===== src/rtl/seven_seg_pkg.sv =====
// Shared constants for seven-segment encode/decode: active-low segment patterns
// (bits 6..0 = g..a), decimal-point bit position and anode helpers.
package seven_seg_pkg;

   localparam int         DP_BIT     = 7;
   localparam logic [3:0] ANODE_IDLE = 4'b1111;

   localparam logic [6:0] SEG_0 = 7'h40;
   localparam logic [6:0] SEG_1 = 7'h79;
   localparam logic [6:0] SEG_2 = 7'h24;
   localparam logic [6:0] SEG_3 = 7'h30;
   localparam logic [6:0] SEG_4 = 7'h19;
   localparam logic [6:0] SEG_5 = 7'h12;
   localparam logic [6:0] SEG_6 = 7'h02;
   localparam logic [6:0] SEG_7 = 7'h78;
   localparam logic [6:0] SEG_8 = 7'h00;
   localparam logic [6:0] SEG_9 = 7'h10;
   localparam logic [6:0] SEG_A = 7'h08;
   localparam logic [6:0] SEG_B = 7'h03;
   localparam logic [6:0] SEG_C = 7'h46;
   localparam logic [6:0] SEG_D = 7'h21;
   localparam logic [6:0] SEG_E = 7'h06;
   localparam logic [6:0] SEG_F = 7'h0E;

   function automatic logic anode_one_low(input logic [3:0] an);
      logic res;
      case (an)
         4'b1110, 4'b1101, 4'b1011, 4'b0111: res = 1'b1;
         default:                            res = 1'b0;
      endcase
      return res;
   endfunction

   function automatic logic [1:0] anode_index(input logic [3:0] an);
      logic [1:0] idx;
      case (an)
         4'b1110: idx = 2'd0;
         4'b1101: idx = 2'd1;
         4'b1011: idx = 2'd2;
         4'b0111: idx = 2'd3;
         default: idx = 2'd0;
      endcase
      return idx;
   endfunction

endpackage


===== src/rtl/seven_seg_pattern_decoder.sv =====
// Combinational lookup from an active-low 7-segment pattern to its hex nibble.
module seven_seg_pattern_decoder
   import seven_seg_pkg::*;
(
   input  logic [6:0] pattern,
   output logic [3:0] nibble,
   output logic       match
);

   // Exact-match lookup; anything outside the 16 hex glyphs reports no match.
   always_comb begin
      nibble = 4'h0;
      match  = 1'b1;
      case (pattern)
         SEG_0:   nibble = 4'h0;
         SEG_1:   nibble = 4'h1;
         SEG_2:   nibble = 4'h2;
         SEG_3:   nibble = 4'h3;
         SEG_4:   nibble = 4'h4;
         SEG_5:   nibble = 4'h5;
         SEG_6:   nibble = 4'h6;
         SEG_7:   nibble = 4'h7;
         SEG_8:   nibble = 4'h8;
         SEG_9:   nibble = 4'h9;
         SEG_A:   nibble = 4'hA;
         SEG_B:   nibble = 4'hB;
         SEG_C:   nibble = 4'hC;
         SEG_D:   nibble = 4'hD;
         SEG_E:   nibble = 4'hE;
         SEG_F:   nibble = 4'hF;
         default: begin
            nibble = 4'h0;
            match  = 1'b0;
         end
      endcase
   end

endmodule


===== src/rtl/seven_seg_receiver.sv =====
// Recovers four hex digits from a multiplexed, active-low seven-segment display bus
// by sampling each digit once its pins have been stable for SETTLE cycles.
module seven_seg_receiver
   import seven_seg_pkg::*;
#(
   parameter int SYNC_STAGES = 2,
   parameter int SETTLE      = 4,
   parameter int TIMEOUT     = 65535
) (
   input  logic        clk,
   input  logic        reset,
   input  logic [7:0]  segments,
   input  logic [3:0]  anodes,
   output logic [15:0] digits,
   output logic [3:0]  decimal_points,
   output logic [3:0]  digit_valid,
   output logic        frame_done,
   output logic        anode_error,
   output logic        lost
);

   localparam int          TW           = $clog2(TIMEOUT + 1);
   localparam logic [7:0]  SETTLE_MAX   = 8'(SETTLE);
   localparam bit          EVERY_SAMPLE = (SETTLE_MAX == 8'd0);
   localparam logic [TW-1:0] TO_MAX     = TW'(TIMEOUT);
   localparam logic [TW-1:0] TO_LAST    = TW'(TIMEOUT - 1);
   localparam logic [TW-1:0] TO_ONE     = TW'(32'd1);
   localparam logic [11:0] SYNC_IDLE    = {ANODE_IDLE, 8'h00};

   logic [11:0]   sync_r [SYNC_STAGES];
   logic [11:0]   sample_s;
   logic [11:0]   prev_r;
   logic [7:0]    stable_r;
   logic [7:0]    stable_next_s;
   logic [3:0]    an_s;
   logic [7:0]    seg_s;
   logic          settled_s;
   logic          capture_s;
   logic          error_s;
   logic [1:0]    idx_s;
   logic [3:0]    cap_mask_s;
   logic [3:0]    dec_nibble_s;
   logic          dec_match_s;
   logic [TW-1:0] to_r;
   logic          timeout_hit_s;
   logic [3:0]    seen_r;
   logic [15:0]   digits_r;
   logic [3:0]    dp_r;
   logic [3:0]    valid_r;
   logic          frame_done_r;
   logic          anode_error_r;
   logic          lost_r;

   // Input synchronizer; anodes idle high so reset never looks like a selected digit.
   always_ff @(posedge clk or posedge reset) begin
      if (reset) begin
         for (int i = 0; i < SYNC_STAGES; i++) sync_r[i] <= SYNC_IDLE;
      end else begin
         sync_r[0] <= {anodes, segments};
         for (int i = 1; i < SYNC_STAGES; i++) sync_r[i] <= sync_r[i-1];
      end
   end

   assign sample_s = sync_r[SYNC_STAGES-1];
   assign an_s     = sample_s[11:8];
   assign seg_s    = sample_s[7:0];

   // Next value of the saturating stability counter.
   always_comb begin
      stable_next_s = 8'd0;
      if (sample_s == prev_r) begin
         if (stable_r == SETTLE_MAX) stable_next_s = stable_r;
         else                        stable_next_s = stable_r + 8'd1;
      end else begin
         stable_next_s = 8'd0;
      end
   end

   // Previous sample and stability count.
   always_ff @(posedge clk or posedge reset) begin
      if (reset) begin
         prev_r   <= SYNC_IDLE;
         stable_r <= 8'd0;
      end else begin
         prev_r   <= sample_s;
         stable_r <= stable_next_s;
      end
   end

   // Acting on the count's transition into SETTLE fires exactly once per stable period.
   assign settled_s     = (stable_next_s == SETTLE_MAX) && (EVERY_SAMPLE || (stable_r != SETTLE_MAX));
   assign capture_s     = settled_s && anode_one_low(an_s);
   assign error_s       = settled_s && !anode_one_low(an_s) && (an_s != ANODE_IDLE);
   assign idx_s         = anode_index(an_s);
   assign timeout_hit_s = !capture_s && (to_r == TO_LAST);

   // One-hot mask of the digit captured this cycle.
   always_comb begin
      cap_mask_s = 4'b0000;
      if (capture_s) cap_mask_s = 4'b0001 << idx_s;
      else           cap_mask_s = 4'b0000;
   end

   seven_seg_pattern_decoder u_decoder (
      .pattern (seg_s[6:0]),
      .nibble  (dec_nibble_s),
      .match   (dec_match_s)
   );

   // Digit, decimal-point, validity and lost registers.
   always_ff @(posedge clk or posedge reset) begin
      if (reset) begin
         digits_r <= 16'h0000;
         dp_r     <= 4'b0000;
         valid_r  <= 4'b0000;
         lost_r   <= 1'b0;
      end else if (capture_s) begin
         dp_r[idx_s] <= ~seg_s[DP_BIT];
         lost_r      <= 1'b0;
         if (dec_match_s) begin
            digits_r[{idx_s, 2'b00} +: 4] <= dec_nibble_s;
            valid_r[idx_s]                <= 1'b1;
         end else begin
            valid_r[idx_s] <= 1'b0;
         end
      end else if (timeout_hit_s) begin
         lost_r  <= 1'b1;
         valid_r <= 4'b0000;
      end else begin
         lost_r <= lost_r;
      end
   end

   // Frame tracking: a full mask pulses frame_done and restarts with this cycle's capture.
   always_ff @(posedge clk or posedge reset) begin
      if (reset) begin
         seen_r        <= 4'b0000;
         frame_done_r  <= 1'b0;
         anode_error_r <= 1'b0;
      end else begin
         anode_error_r <= error_s;
         if (seen_r == 4'b1111) begin
            frame_done_r <= 1'b1;
            seen_r       <= cap_mask_s;
         end else if (timeout_hit_s) begin
            frame_done_r <= 1'b0;
            seen_r       <= 4'b0000;
         end else begin
            frame_done_r <= 1'b0;
            seen_r       <= seen_r | cap_mask_s;
         end
      end
   end

   // Cycles since the last capture, saturating at TIMEOUT.
   always_ff @(posedge clk or posedge reset) begin
      if (reset) begin
         to_r <= {TW{1'b0}};
      end else if (capture_s) begin
         to_r <= {TW{1'b0}};
      end else if (to_r != TO_MAX) begin
         to_r <= to_r + TO_ONE;
      end else begin
         to_r <= to_r;
      end
   end

   assign digits         = digits_r;
   assign decimal_points = dp_r;
   assign digit_valid    = valid_r;
   assign frame_done     = frame_done_r;
   assign anode_error    = anode_error_r;
   assign lost           = lost_r;

endmodule


===== config.mk =====
export PLATFORM = ihp-sg13g2
export DESIGN_NAME = seven_seg_receiver
export DESIGN_NICKNAME = d
export VERILOG_FILES = /design/src/rtl/seven_seg_pkg.sv /design/src/rtl/seven_seg_pattern_decoder.sv /design/src/rtl/seven_seg_receiver.sv
export SDC_FILE = /design/constraint.sdc
export NUM_CORES = 1
export LEC_CHECK = 0
export ABC_CLOCK_PERIOD_IN_PS = 2500
export BUFFER_PORTS_ARGS = -buffer_cell sg13g2_buf_2
export CAP_MARGIN = 10
export CORE_UTILIZATION = 54
export DETAILED_ROUTE_END_ITERATION = 16
export PLACE_DENSITY = 0.85
export SETUP_SLACK_MARGIN = 0.2
export SYNTH_ARGS = -nofsm -noshare
export SYNTH_HDL_FRONTEND = slang
export SYNTH_SLANG_ARGS = --single-unit

===== constraint.sdc =====
create_clock -name clk -period 2.5 [get_ports clk]
set_input_delay 0.125 -clock clk [delete_from_list [all_inputs] [get_ports clk]]
set_output_delay 0.125 -clock clk [all_outputs]
set_load 0.05 [all_outputs]

## Word-level counts from Yosys, hierarchy flattened

Cells that the tools add are included.

| word-level totals | value |
|---|---|
| RAM bits | 0 |
| output and inout bits | 27 |
| bits in read-only memories | 0 |
| bits in latches | 0 |
| memories kept | 0 |
| bits in registers | 91 |

| cells by class | value |
|---|---|
| multiplexer cells | 21 |
| equality and inequality tests | 27 |
| order comparisons | 2 |
| reductions and logical operators | 14 |
| div/mod/pow operators | 0 |
| multiply operators | 0 |
| $add $sub $neg | 3 |
| shift-type cells | 3 |
| bitwise logic cells | 5 |

Operator list:

| operator | number |
|---|---|
| case mux 4 bit (15 select lines) | 1 |
| 2-to-1 mux 16 bit | 2 |
| equality test 7 bit (second input constant) | 4 |
| 2-to-1 mux 4 bit | 6 |
| equality test 7 x 5 -> 1 bit (second input constant) | 3 |
| equality test 7 x 6 -> 1 bit (second input constant) | 3 |
| adder 16 x 1 -> 16 bit (second input constant) | 1 |
| bitwise mux 16 bit | 1 |
| equality test 16 bit (second input constant) | 1 |
| equality test 4 bit (second input constant) | 4 |
| equality test 8 x 3 -> 1 bit (second input constant) | 2 |
| 2-to-1 mux 8 bit | 2 |
| inequality test 16 bit (second input constant) | 1 |
| OR reduction 16 bit | 1 |
| variable shift 4 x 6 -> 16 bit (first input constant) | 1 |
| indexed part select 4 x 6 -> 16 bit | 1 |
| equality test 7 x 2 -> 1 bit (second input constant) | 2 |
| equality test 7 x 4 -> 1 bit (second input constant) | 2 |
| equality test 12 bit | 1 |
| adder 8 x 1 -> 8 bit (second input constant) | 1 |
| inequality test 8 x 3 -> 1 bit (second input constant) | 1 |
| bitwise OR 4 bit | 2 |
| equality test 7 x 3 -> 1 bit (second input constant) | 1 |
| logical NOT 7 bit | 1 |
| 18 further kinds | 30 |

## Logic depth before layout (Yosys ltp)

Gate-level depths: netlist (run 1).

| depth | value |
|---|---|
| depth after elaboration | 10 |
| mapped depth | 8 |
| gate-level depth less buffers | 6 |

## Hierarchy

Synthesis (run 1) repeated with hierarchy kept, for this count alone.

| second synthesis, totals | value |
|---|---|
| cell total of the unflattened synthesis | 367 |
| area total of the unflattened synthesis | 7506.0 sq um |

Modules (own cells, without submodules):

| module | cells an instance | times used | area each (sq um) |
|---|---|---|---|
| seven_seg_receiver | 303 | 1 | 6740.4 |
| seven_seg_pattern_decoder | 64 | 1 | 765.6 |

## Least setup slack after synthesis (run 1)

Ideal clock, no wire load.

| path | value |
|---|---|
| path type | register -> register |
| from | register stable_r[4] |
| to | register digits_r[1], in the netlist digits[1] |
| arrival time | 1346 ps |
| setup slack | 1031 ps |
| clock period less this slack | 1469 ps |
| cell stages (with the launch flop) | 7 |
| data required time | 2377 ps |
| cells stage by stage | dfrbpq_1 or4_1 nor4_2 nand4_1 or4_1 nor2_2 mux2_1 |

| between the ends | value |
|---|---|
| word-level cells in the longest chain between the ends | 7 |
| elaborated cells between the ends (all ways) | 9 |
| those cells by class | add/sub (1); eq/ne (3); mux (2); reduce/logical (3) |

RTL lines:

| element | line | source |
|---|---|---|
| from (decl) | seven_seg_receiver.sv:33 | `logic [7:0] stable_r;` |
| from (signal assigned) | seven_seg_receiver.sv:86 | `stable_r <= stable_next_s;` |
| adder 8 x 1 -> 8 bit / equality test 8 x 3 -> 1 bit (equally long branches) | seven_seg_receiver.sv:73, seven_seg_receiver.sv:72 |  |
| 2-to-1 mux 8 bit | seven_seg_receiver.sv:72 | `if (stable_r == SETTLE_MAX) stable_next_s = stable_r;` |
| 2-to-1 mux 8 bit | seven_seg_receiver.sv:71 | `if (sample_s == prev_r) begin` |
| equality test 8 x 3 -> 1 bit | seven_seg_receiver.sv:91 | `assign settled_s = (stable_next_s == SETTLE_MAX) && (EVERY_SAMPLE \|\| (stable_r != SETTLE_MAX));` |
| logical AND 1 bit (*) | seven_seg_receiver.sv:91 |  |
| logical AND 1 bit (*) | seven_seg_receiver.sv:92 | `assign capture_s = settled_s && anode_one_low(an_s);` |
| AND reduction 2 bit (no source line) (*) | n/a |  |
| to (signal, indexed assignment) | seven_seg_receiver.sv:121 | `digits_r[{idx_s, 2'b00} +: 4] <= dec_nibble_s;` |
| to (decl) | seven_seg_receiver.sv:47 | `logic [15:0] digits_r;` |

Mark *: on every way between the ends. The rest lies on a longest branch, timed or not.
A chain may end at the register's enable or synchronous reset.

## Final worst setup path (run 1)

Ends and elaborated chain as after synthesis.

==> results.toml, run 1 <==
[die]
fp.coreArea_um2 = 13000
die_h_um = 150
std_cell_rows = 30
start_util_pct = 55.3
die_width_um = 150
taps = 0
io_pins = 41
die_area_um2 = 22600

[job]
timing.max_cap.violations = 0

[detailed_routing]
wire_per_inst_um = 24.2
drt_iter0_drc = 202
vias_per_cell = 6.18
dr.pass1.iters = 4
drt-total-wl_mm = 10.8
drtAntennaViolNets = 0
drc = 0
metal2_length_mm = 6.26
wl_metal3_mm = 4.30
metal4_length_um = 231
num_vias = 2764

[yosys]
ys_ff_latch = 91
synth_largest_area_cell = "dfrbpq_1"
syn_avg_cell_area_um2 = 20.1
synth_top_area_share_pct = 62.0
syn_area_um2 = 7200
synth.area.top_cells = "dfrbpq_1 (62%), xor2_1 (4.6%), mux2_1 (3.8%)"
synth_warnings = 1
synth_ff_type = "dfrbpq_1"
netlist-cell-type-count = 31
synth_nets = 372
yosysSeqAreaShare_pct = 62.0
synthCells = 358

[critical_path]
cpPeakStageDelay_ps = 300
start_kind = "flop"
r2r_setup_slack_ps = 740
r2r_cells = 6
critPathCapture = "digits[1]"
worstPathRequired_ps = 2720
cp.arrival_ps = 1980
path_class = "reg -> reg"
worstReg2RegEnd = "digits[1]"
worstSetupEndpointType = "flop"
crit_top_cell = "or4_1"
crit_slowest_cell = "or4_1"
cp-startpoint = "stable_r[4]"
path_cells = "or4_1 > nor4_2 > nand4_1 > or4_1 > nor2_2 > mux2_1"
reg2reg_from = "stable_r[4]"
path_max_fanout = 5

[power_and_ir_drop]
p_leak_nw = 354
power.density_nw_per_um2 = 354
finalPower_mw = 2.91
vdd_ir_drop_max_mv = 3.36

[finish]
syn_to_final_growth_pct = 14.4
drive_gt1_share_pct = 13.9
fillerInstances = 599
fin_area_um2 = 8230
layout.cells.non_filler = 447
final_nets = 458
antennaDiodeCount = 0

[clock_tree]
cts_resized = 0
clk_pin_slew_worst_paths_ps = 30
clock_sinks = 91
h-tree-depth = 4
cts_setup_buffers = 0
cts_tree = "built"
hold_buffers = 12
clock_path_buffers = 2
cts_root_buf = "buf_4"
numCtsBuffers = 17
clock_latency_ps = 340

[sta]
rsz0062_at_grt = "no"
fmax_ghz = 0.567
slew_viol_final = 0
setup_viol = 0
finalCriticalPeriod_ps = 1760
finalSetupTns_ps = 0
fanout_violations = 1
tightestPinTransition_ps = 393
slew-limit-headroom_pct = 84.3
final_hold_viol_count = 0
skew_ps = 5.91
period_share_pct = 70.5

[placement]
dpl_cell_area_um2 = 7620
gp_congestion = 0.477
dp.cells = 413
hpwlAfterDp_mm = 8.10
portBuffers = 40

[status]
outcome = "finished, violations left"
failed_checks = "fanout limit"

[global_routing]
antenna_found_initial = 0
grt_overflow = 0
grtUsageTotal_pct = 6.87
grt_pass1_vias = 2814
grt_pass1_wl_mm = 17.6
grt_max_degree = 17

[min_path]
hold_class = "in -> async"
## per-layer routing
| metal | track usage [%] | vias up | part of all wire, % |
|---|---|---|---|
| Metal5 | 0 | - | 0.037 |
| Metal4 | 0 | 3 | 2.1 |
| Metal3 | 9.29 | 63 | 40 |
| Metal2 | 19.3 | 1232 | 58 |
| Metal1 | - | 1466 | - |
## cells by family after synthesis
logic type             share of synthesized area, %
AO/OA/AOI/OAI                                  5.39
AND/OR/NAND/NOR                                18.1
XOR/XNOR                                       6.66
buffers and inverters                          4.08
flip-flops                                     62.0
multiplexers                                   3.78
## final cells by class
type / instances / area (µm²) / share of cell area [%]
sequential: 91 / 4460 / 54.2
timing repair buffer: 84 / 791 / 9.61
clock buffer: 17 / 392 / 4.76
inverter: 22 / 120 / 1.45
multi-input combinational: 228 / 2440 / 29.7
clock inverter: 5 / 27.2 / 0.331
## metrics by stage
stage                     util (%)  hold WS (ps)  setup slack [ps]
after floorplan                  -           157               596
after global placement        58.5           184               807
after detailed placement      58.5           184               737
after CTS                     63.3           114               747
after global routing          63.3          96.2               602
final                         63.3           117               736
## worst min-delay path by stage
stage / from / endpoint / slack, ps / cells after the start
5_1_grt: reset / sync_r[23] / 100 / 2
2_1_floorplan: segments[0] / sync_r[12] / 160 / 0
3_3_place_gp: sync_r[21] / sample_s[9] / 180 / 0
3_5_place_dp: sync_r[14] / sample_s[2] / 180 / 0
4_1_cts: reset / sync_r[23] / 110 / 2
6_report: reset / sync_r[23] / 120 / 2
## cells in the final DEF (no fill, tap or decap)
cell type and n:
a21o_1 4, a21oi_1 10, a221oi_1 2, a22oi_1 5
and2_1 7, and3_1 2, and4_1 2, buf_1 32
buf_2 40, buf_4 1, buf_8 16, dfrbpq_1 91
dlygate4sd3_1 12, inv_1 27, mux2_1 15, nand2_1 22
nand2b_1 8, nand3_1 10, nand3b_1 2, nand4_1 9
nor2_1 31, nor2_2 3, nor2b_1 4, nor3_1 15
nor4_1 11, nor4_2 2, o21ai_1 18, or2_1 7
or3_1 2, or4_1 4, xnor2_1 10, xor2_1 23
## report_power, final
part | switching, mW | internal (mW)
sequential | 0.0108 | 1.97
combinational | 0.0539 | 0.0415
clock | 0.349 | 0.488
total | 0.413 | 2.50
## flip-flops by register name, indices dropped and copies added, names as in the netlist
name / cells
frame_done: 1
lost: 1
sync_r: 12
decimal_points: 4
sample_s: 12
digits: 16
seen_r: 4
to_r: 16
stable_r: 8
prev_r: 12
digit_valid: 4
anode_error: 1
## Yosys cell counts, types with 8 or more instances
cell / count
dfrbpq_1: 91
nor2_1: 31
xor2_1: 23
inv_1: 22
nand2_1: 22
o21ai_1: 18
mux2_1: 15
nor3_1: 15
nor4_1: 11
a21oi_1: 10
nand3_1: 10
xnor2_1: 10
buf_1: 9
nand4_1: 9
nand2b_1: 8
## worst max-delay path, delay by kind of cell (launching register included)
kind	cells	cell delay (ps)
flip-flops	1	220
multiplexers	1	190
AND/OR/NAND/NOR	5	1220
Note: power is estimated with default switching activity, not from simulation.
==> run 2, diff against run 1 <==
ABC_AREA = 1   (was unset)
ABC_CLOCK_PERIOD_IN_PS = 1500   (was 2500)
CORE_UTILIZATION = 52   (was 54)
clock period = 1.5 ns   (was 2.5 ns; I/O delays follow)
==> run 2 against run 1 <==
Compared with the run above:
- the run ends with fanout limit, setup timing unresolved
- worst setup slack worse by 910 ps
- clock power increased by 79%
- global-route usage grew 1.2 points
- register-to-register slack got worse by 910 ps
- worst hold slack better by 21 ps
- final cell count grew 34%
- combinational power grew 71%
- count of clock-buffer cells in the layout up 9
- first-iteration DRC count up 24%
- critical path depth up 8
- via count rose by 28%
- synthesized cell count is 16% higher
==> results.toml, run 2 <==
[status]
outcome = "finished, violations left"
failed_checks = "fanout limit, setup timing"

[sta]
period_share_pct = 112
slew-limit-headroom_pct = 86.2
finalSetupTns_ps = -5090
tightestPinTransition_ps = 347
fmax_ghz = 0.598
skew_ps = 5.06
whs_ps = 138
setup_ws_ps = -173
fanout_violations = 1
rsz0062_at_grt = "yes"
slew_viol_final = 0
setup_viol = 48
final_hold_viol_count = 0
finalCriticalPeriod_ps = 1670

[finish]
drive_gt1_share_pct = 26.0
syn_to_final_growth_pct = 29.3
fin_area_um2 = 9380
final_cell_mix = "buf_1 (89), dfrbpq_1 (78), inv_1 (60)"
layout.cells.non_filler = 601
antennaDiodeCount = 0
layout_commonest_cell = "buf_1"
fin_util_pct = 70.3
final_nets = 603

[critical_path]
reg2reg_from = "sample_s[4]"
worstPathRequired_ps = 1690
path_max_fanout = 5
cp.arrival_ps = 1860
start_kind = "flop"
r2r_setup_slack_ps = -170
worstSetupEndpointType = "flop"
worstReg2RegEnd = "digit_valid[3]"
r2r_cells = 14
path_class = "reg -> reg"

[placement]
hpwlAfterDp_mm = 9.62
dp_slack_ps = -138
dpl_cell_area_um2 = 8210
gp_congestion = 0.498
dp.cells = 527
portBuffers = 40

[power_and_ir_drop]
vdd_ir_drop_max_mv = 6.15
sequentialPowerShare_pct = 66.5
pwr-share-clk_pct = 30.3
finalPower_mw = 4.97
sw_frac_of_total_pct = 14.7
p_leak_nw = 323
power_switching_mw = 0.730
power.internal_mw = 4.24
combPwrFrac_pct = 3.3
power.density_nw_per_um2 = 530

[yosys]
synth_warnings = 1
synth_largest_area_cell = "dfrbpq_1"
synthTopCellsByCount = "dfrbpq_1 (91), nand2_1 (71), inv_1 (61)"
syn_avg_cell_area_um2 = 17.4
yosysSeqAreaShare_pct = 61.4
synth_ff_type = "dfrbpq_1"
netlist-cell-type-count = 24
synth_nets = 431
ys_ff_latch = 91
syn_area_um2 = 7260
yosysMostFrequentCell = "dfrbpq_1"
synth_top_area_share_pct = 61.4
synth.area.top_cells = "dfrbpq_1 (61%), nand2_1 (7.1%), xnor2_1 (4.6%)"
synthCells = 417

[global_routing]
grt_pass1_vias = 3431
grt_pass1_wl_mm = 21.7
grt_max_degree = 17
antenna_found_initial = 0
grt_overflow = 0
grtUsageTotal_pct = 8.10

[clock_tree]
numCtsBuffers = 17
h-tree-depth = 4
clock_sinks = 91
clock_path_buffers = 2
clk_pin_slew_worst_paths_ps = 40
cts_root_buf = "buf_4"
cts_tree = "built"
clock_latency_ps = 340

[detailed_routing]
metal2_length_mm = 7.70
wire_per_inst_um = 23.3
metal4_length_um = 906
drt_iter0_drc = 250
drt-total-wl_mm = 14.0
vias_per_cell = 5.89
drc = 0
wl_metal3_mm = 5.36
drtAntennaViolNets = 0
num_vias = 3539
dr.pass1.iters = 5

[job]
timing.max_cap.violations = 0

[die]
taps = 0
die_area_um2 = 23500
die_width_um = 153
start_util_pct = 54.4
fp.coreArea_um2 = 13300
io_pins = 41
std_cell_rows = 30
die_h_um = 153

[min_path]
hold_class = "in -> async"
run 2: changes by cell type after synthesis, moves of 7 or more:
| cell | before | now |
|---|---|---|
| buf_1 | 9 | 2 |
| inv_1 | 22 | 61 |
| or2_1 | 7 | 0 |
| nand2_2 | 0 | 7 |
| mux2_1 | 15 | 0 |
| nand2_1 | 22 | 71 |
| o21ai_1 | 18 | 30 |
| xor2_1 | 23 | 6 |
| xnor2_1 | 10 | 23 |
run 2: worst max path at each step:
stage	start	slack, ps	endpoint
6_report	sample_s[4]	-170	digit_valid[3]
5_1_grt	prev_r[4]	-280	digit_valid[2]
4_1_cts	prev_r[4]	-70	seen_r[2]
3_5_place_dp	sample_s[4]	-140	digits[14]
3_3_place_gp	sample_s[4]	-50	digits[14]
2_1_floorplan	sample_s[5]	-7	digits[5]
run 2: worst max-delay path: stages, from the launching register on:
cell and delay, ps:
dfrbpq_2 190, xnor2_1 130, nand2_2 80, nor2_2 90
nand2_2 60, nor2b_2 100, nand3_1 120, nor2b_2 90
nand3_1 100, buf_4 100, nor2_2 110, buf_8 110
nor3_2 40, buf_1 80, o21ai_1 120
run 2: cells by family after synthesis:
logic type	count (synthesis)	share of synthesized area, %
buffers and inverters	63	4.78
AND/OR/NAND/NOR	192	22.7
flip-flops	91	61.4
AO/OA/AOI/OAI	42	5.32
XOR/XNOR	29	5.80
run 2: final cells by class:
class	count	area, µm²
sequential	91	4480
fill	546	3960
multi-input combinational	263	2620
timing repair buffer	155	1450
clock buffer	26	457
inverter	61	350
clock inverter	5	27.2
run 2: per-layer routing:
layer | global-route usage (%) | vias to the layer above | part of all wire [%]
Metal2 | 22.2 | 1589 | 55
Metal4 | 0.526 | 5 | 6.5
Metal1 | - | 1780 | -
Metal5 | 0 | - | 0.30
Metal3 | 11.1 | 165 | 38
run 2: power groups by stage:
stage                     Clock [mW]  Combinational [mW]  Sequential (mW)
after floorplan                    0              0.0742             3.34
after CTS                       1.51               0.159             3.30
after detailed placement           0               0.137             3.33
final                           1.50               0.163             3.30
after global placement             0               0.132             3.33
after global routing            1.62               0.180             3.30
run 2: what timing repair did:
action / CTS / global route
pin swaps: 33 / 18
gates cloned: 0 / 0
gates resized for setup: 36 / 27
hold endpoints to repair: 12 / 0
endpoints found under the setup margin: 46 / 49
hold buffers: 12 / 0
setup buffers: 23 / 8
==> run 3, diff against run 2 <==
CTS_BUF_LIST = sg13g2_buf_8 sg13g2_buf_16   (was unset)
==> run 3 against run 2 <==
Compared with the run above:
- the run still ends with fanout limit, setup timing unresolved
- combinational power is essentially flat
- routed wire length grew 1.2%
- final cell count shrank 1.3%
- die area is the same
- utilization grew 2.3 points
- via count shrank 1.2%
- critical endpoint is now digits[6]
- sequential share of layout area shrank 1.5 points
- total power grew 18%
- worst hold slack gained 47 ps
- sequential power is essentially flat
- global-route usage grew 0.055 points
- sequential cell count is the same
==> results.toml, run 3 (same netlist as run 2, synthesis figures left out) <==
[die]
start_util_pct = 54.4
fp.coreArea_um2 = 13300
std_cell_rows = 30
die_area_um2 = 23500
taps = 0
io_pins = 41
die_h_um = 153
die_width_um = 153

[clock_tree]
clk_pin_slew_worst_paths_ps = 30
cts_tree = "built"
clock_path_buffers = 2
cts_root_buf = "buf_8"
h-tree-depth = 4
clock_latency_ps = 290
clock_sinks = 91
numCtsBuffers = 17

[sta]
finalCriticalPeriod_ps = 1690
setup_viol = 41
rsz0062_at_grt = "yes"
skew_ps = 8.02
final_hold_viol_count = 0
period_share_pct = 113
fanout_violations = 1
slew_viol_final = 0
finalSetupTns_ps = -5740
whs_ps = 185
setup_ws_ps = -192
slew-limit-headroom_pct = 86.3
tightestPinTransition_ps = 343
fmax_ghz = 0.591

[detailed_routing]
wire_per_inst_um = 23.9
drt_iter0_drc = 242
drt-total-wl_mm = 14.2
dr.pass1.iters = 4
drc = 0
num_vias = 3495
drtAntennaViolNets = 0
vias_per_cell = 5.89

[finish]
drive_gt1_share_pct = 26.5
fin_util_pct = 72.7
layout_commonest_cell = "dfrbpq_1"
multi_input_area_um2 = 2650
fin_area_um2 = 9690
fillerInstances = 538
antennaDiodeCount = 0
syn_to_final_growth_pct = 33.5
final_nets = 595
final_cell_mix = "dfrbpq_1 (78), buf_1 (73), inv_1 (71)"
regArea_um2 = 4480

[power_and_ir_drop]
power.internal_mw = 4.98
power.density_nw_per_um2 = 605
sequentialPowerShare_pct = 56.4
p_leak_nw = 311
finalPower_mw = 5.86
sw_frac_of_total_pct = 14.9
pwr-share-clk_pct = 40.7
vdd_ir_drop_max_mv = 7.13
combPwrFrac_pct = 2.8
power_switching_mw = 0.875

[job]
timing.max_cap.violations = 0

[placement]
dpl_cell_area_um2 = 8210
hpwlAfterDp_mm = 9.62
gp_congestion = 0.498
portBuffers = 40

[status]
outcome = "finished, violations left"
failed_checks = "fanout limit, setup timing"

[critical_path]
path_max_fanout = 5
worstSetupEndpointType = "flop"
cpPeakStageDelay_ps = 190
path_cells = "nand2_2 > nor2_2 > nand4_1 > nor2_2 > nand2_2 > buf_1 > buf_1 > and3_1 > nand2b_1 > nor2_2 > nand3_1 > buf_4 > nand2_1 > nand2_2"
cp.arrival_ps = 1860
crit_slowest_cell = "dfrbpq_2"
path_class = "reg -> reg"
start_kind = "flop"
worstPathRequired_ps = 1670

[global_routing]
grt_overflow = 0
grt_pass1_vias = 3436
antenna_found_initial = 0
grtUsageTotal_pct = 8.15
grt_pass1_wl_mm = 22.0
grt_max_degree = 17

[min_path]
hold_class = "in -> async"
==> run 3: final timing paths <==
path	startpoint	to	slack (ps)	cells past startpoint
min in group clk	sync_r[23]	sample_s[11]	190	0
max in group asynchronous	reset	stable_r[6]	950	5
max	stable_r[0]	digits[6]	-190	14
min reg2reg	sync_r[23]	sample_s[11]	190	0
min	reset	to_r[8]	180	3
max reg2reg	stable_r[0]	digits[6]	-190	14
==> run 3: layout make-up <==
type                       count  area share [%]
sequential                    91            46.2
multi-input combinational    263            27.4
timing repair buffer         147            14.3
clock buffer                  17            7.73
inverter                      61            3.54
clock inverter                14           0.786
==> run 3: repair_timing <==
item	in CTS	in global routing
hold buffers	12	0
pin swaps	40	24
setup buffers	13	10
setup endpoints to repair	46	47
hold endpoints to repair	12	0
resized for setup	31	26
==> run 3: routing by layer <==
| layer | wire length (µm) | track usage, % | part of all wire, % | up-vias |
|---|---|---|---|---|
| Metal1 | - | - | - | 1763 |
| Metal2 | 8120 | 22.6 | 57 | 1594 |
| Metal3 | 5300 | 11.3 | 37 | 138 |
| Metal4 | 758 | 0.0780 | 5.3 | 0 |
| Metal5 | 0 | 0 | 0 | - |
==> run 3: critical path: cells and delay by family (launching register included) <==
| family | cells | cell delay (ps) |
|---|---|---|
| buffers and inverters | 3 | 280 |
| and+or+nand+nor | 11 | 1120 |
| DFF | 1 | 190 |
==> run 3: metrics by stage <==
step / std cells / setup slack [ps]
2_1_floorplan: 417 / -7.27
3_3_place_gp: 527 / -46.5
3_5_place_dp: 527 / -138
4_1_cts: 583 / -51.5
5_1_grt: 593 / -302
6_report: 593 / -192
==> run 3: power groups by stage <==
stage | sequential [mW] | clock, mW | combinational [mW]
floorplan | 3.34 | 0 | 0.0742
global placement | 3.33 | 0 | 0.132
detailed placement | 3.33 | 0 | 0.137
CTS | 3.31 | 2.40 | 0.161
global route | 3.31 | 2.51 | 0.181
finish | 3.31 | 2.39 | 0.164
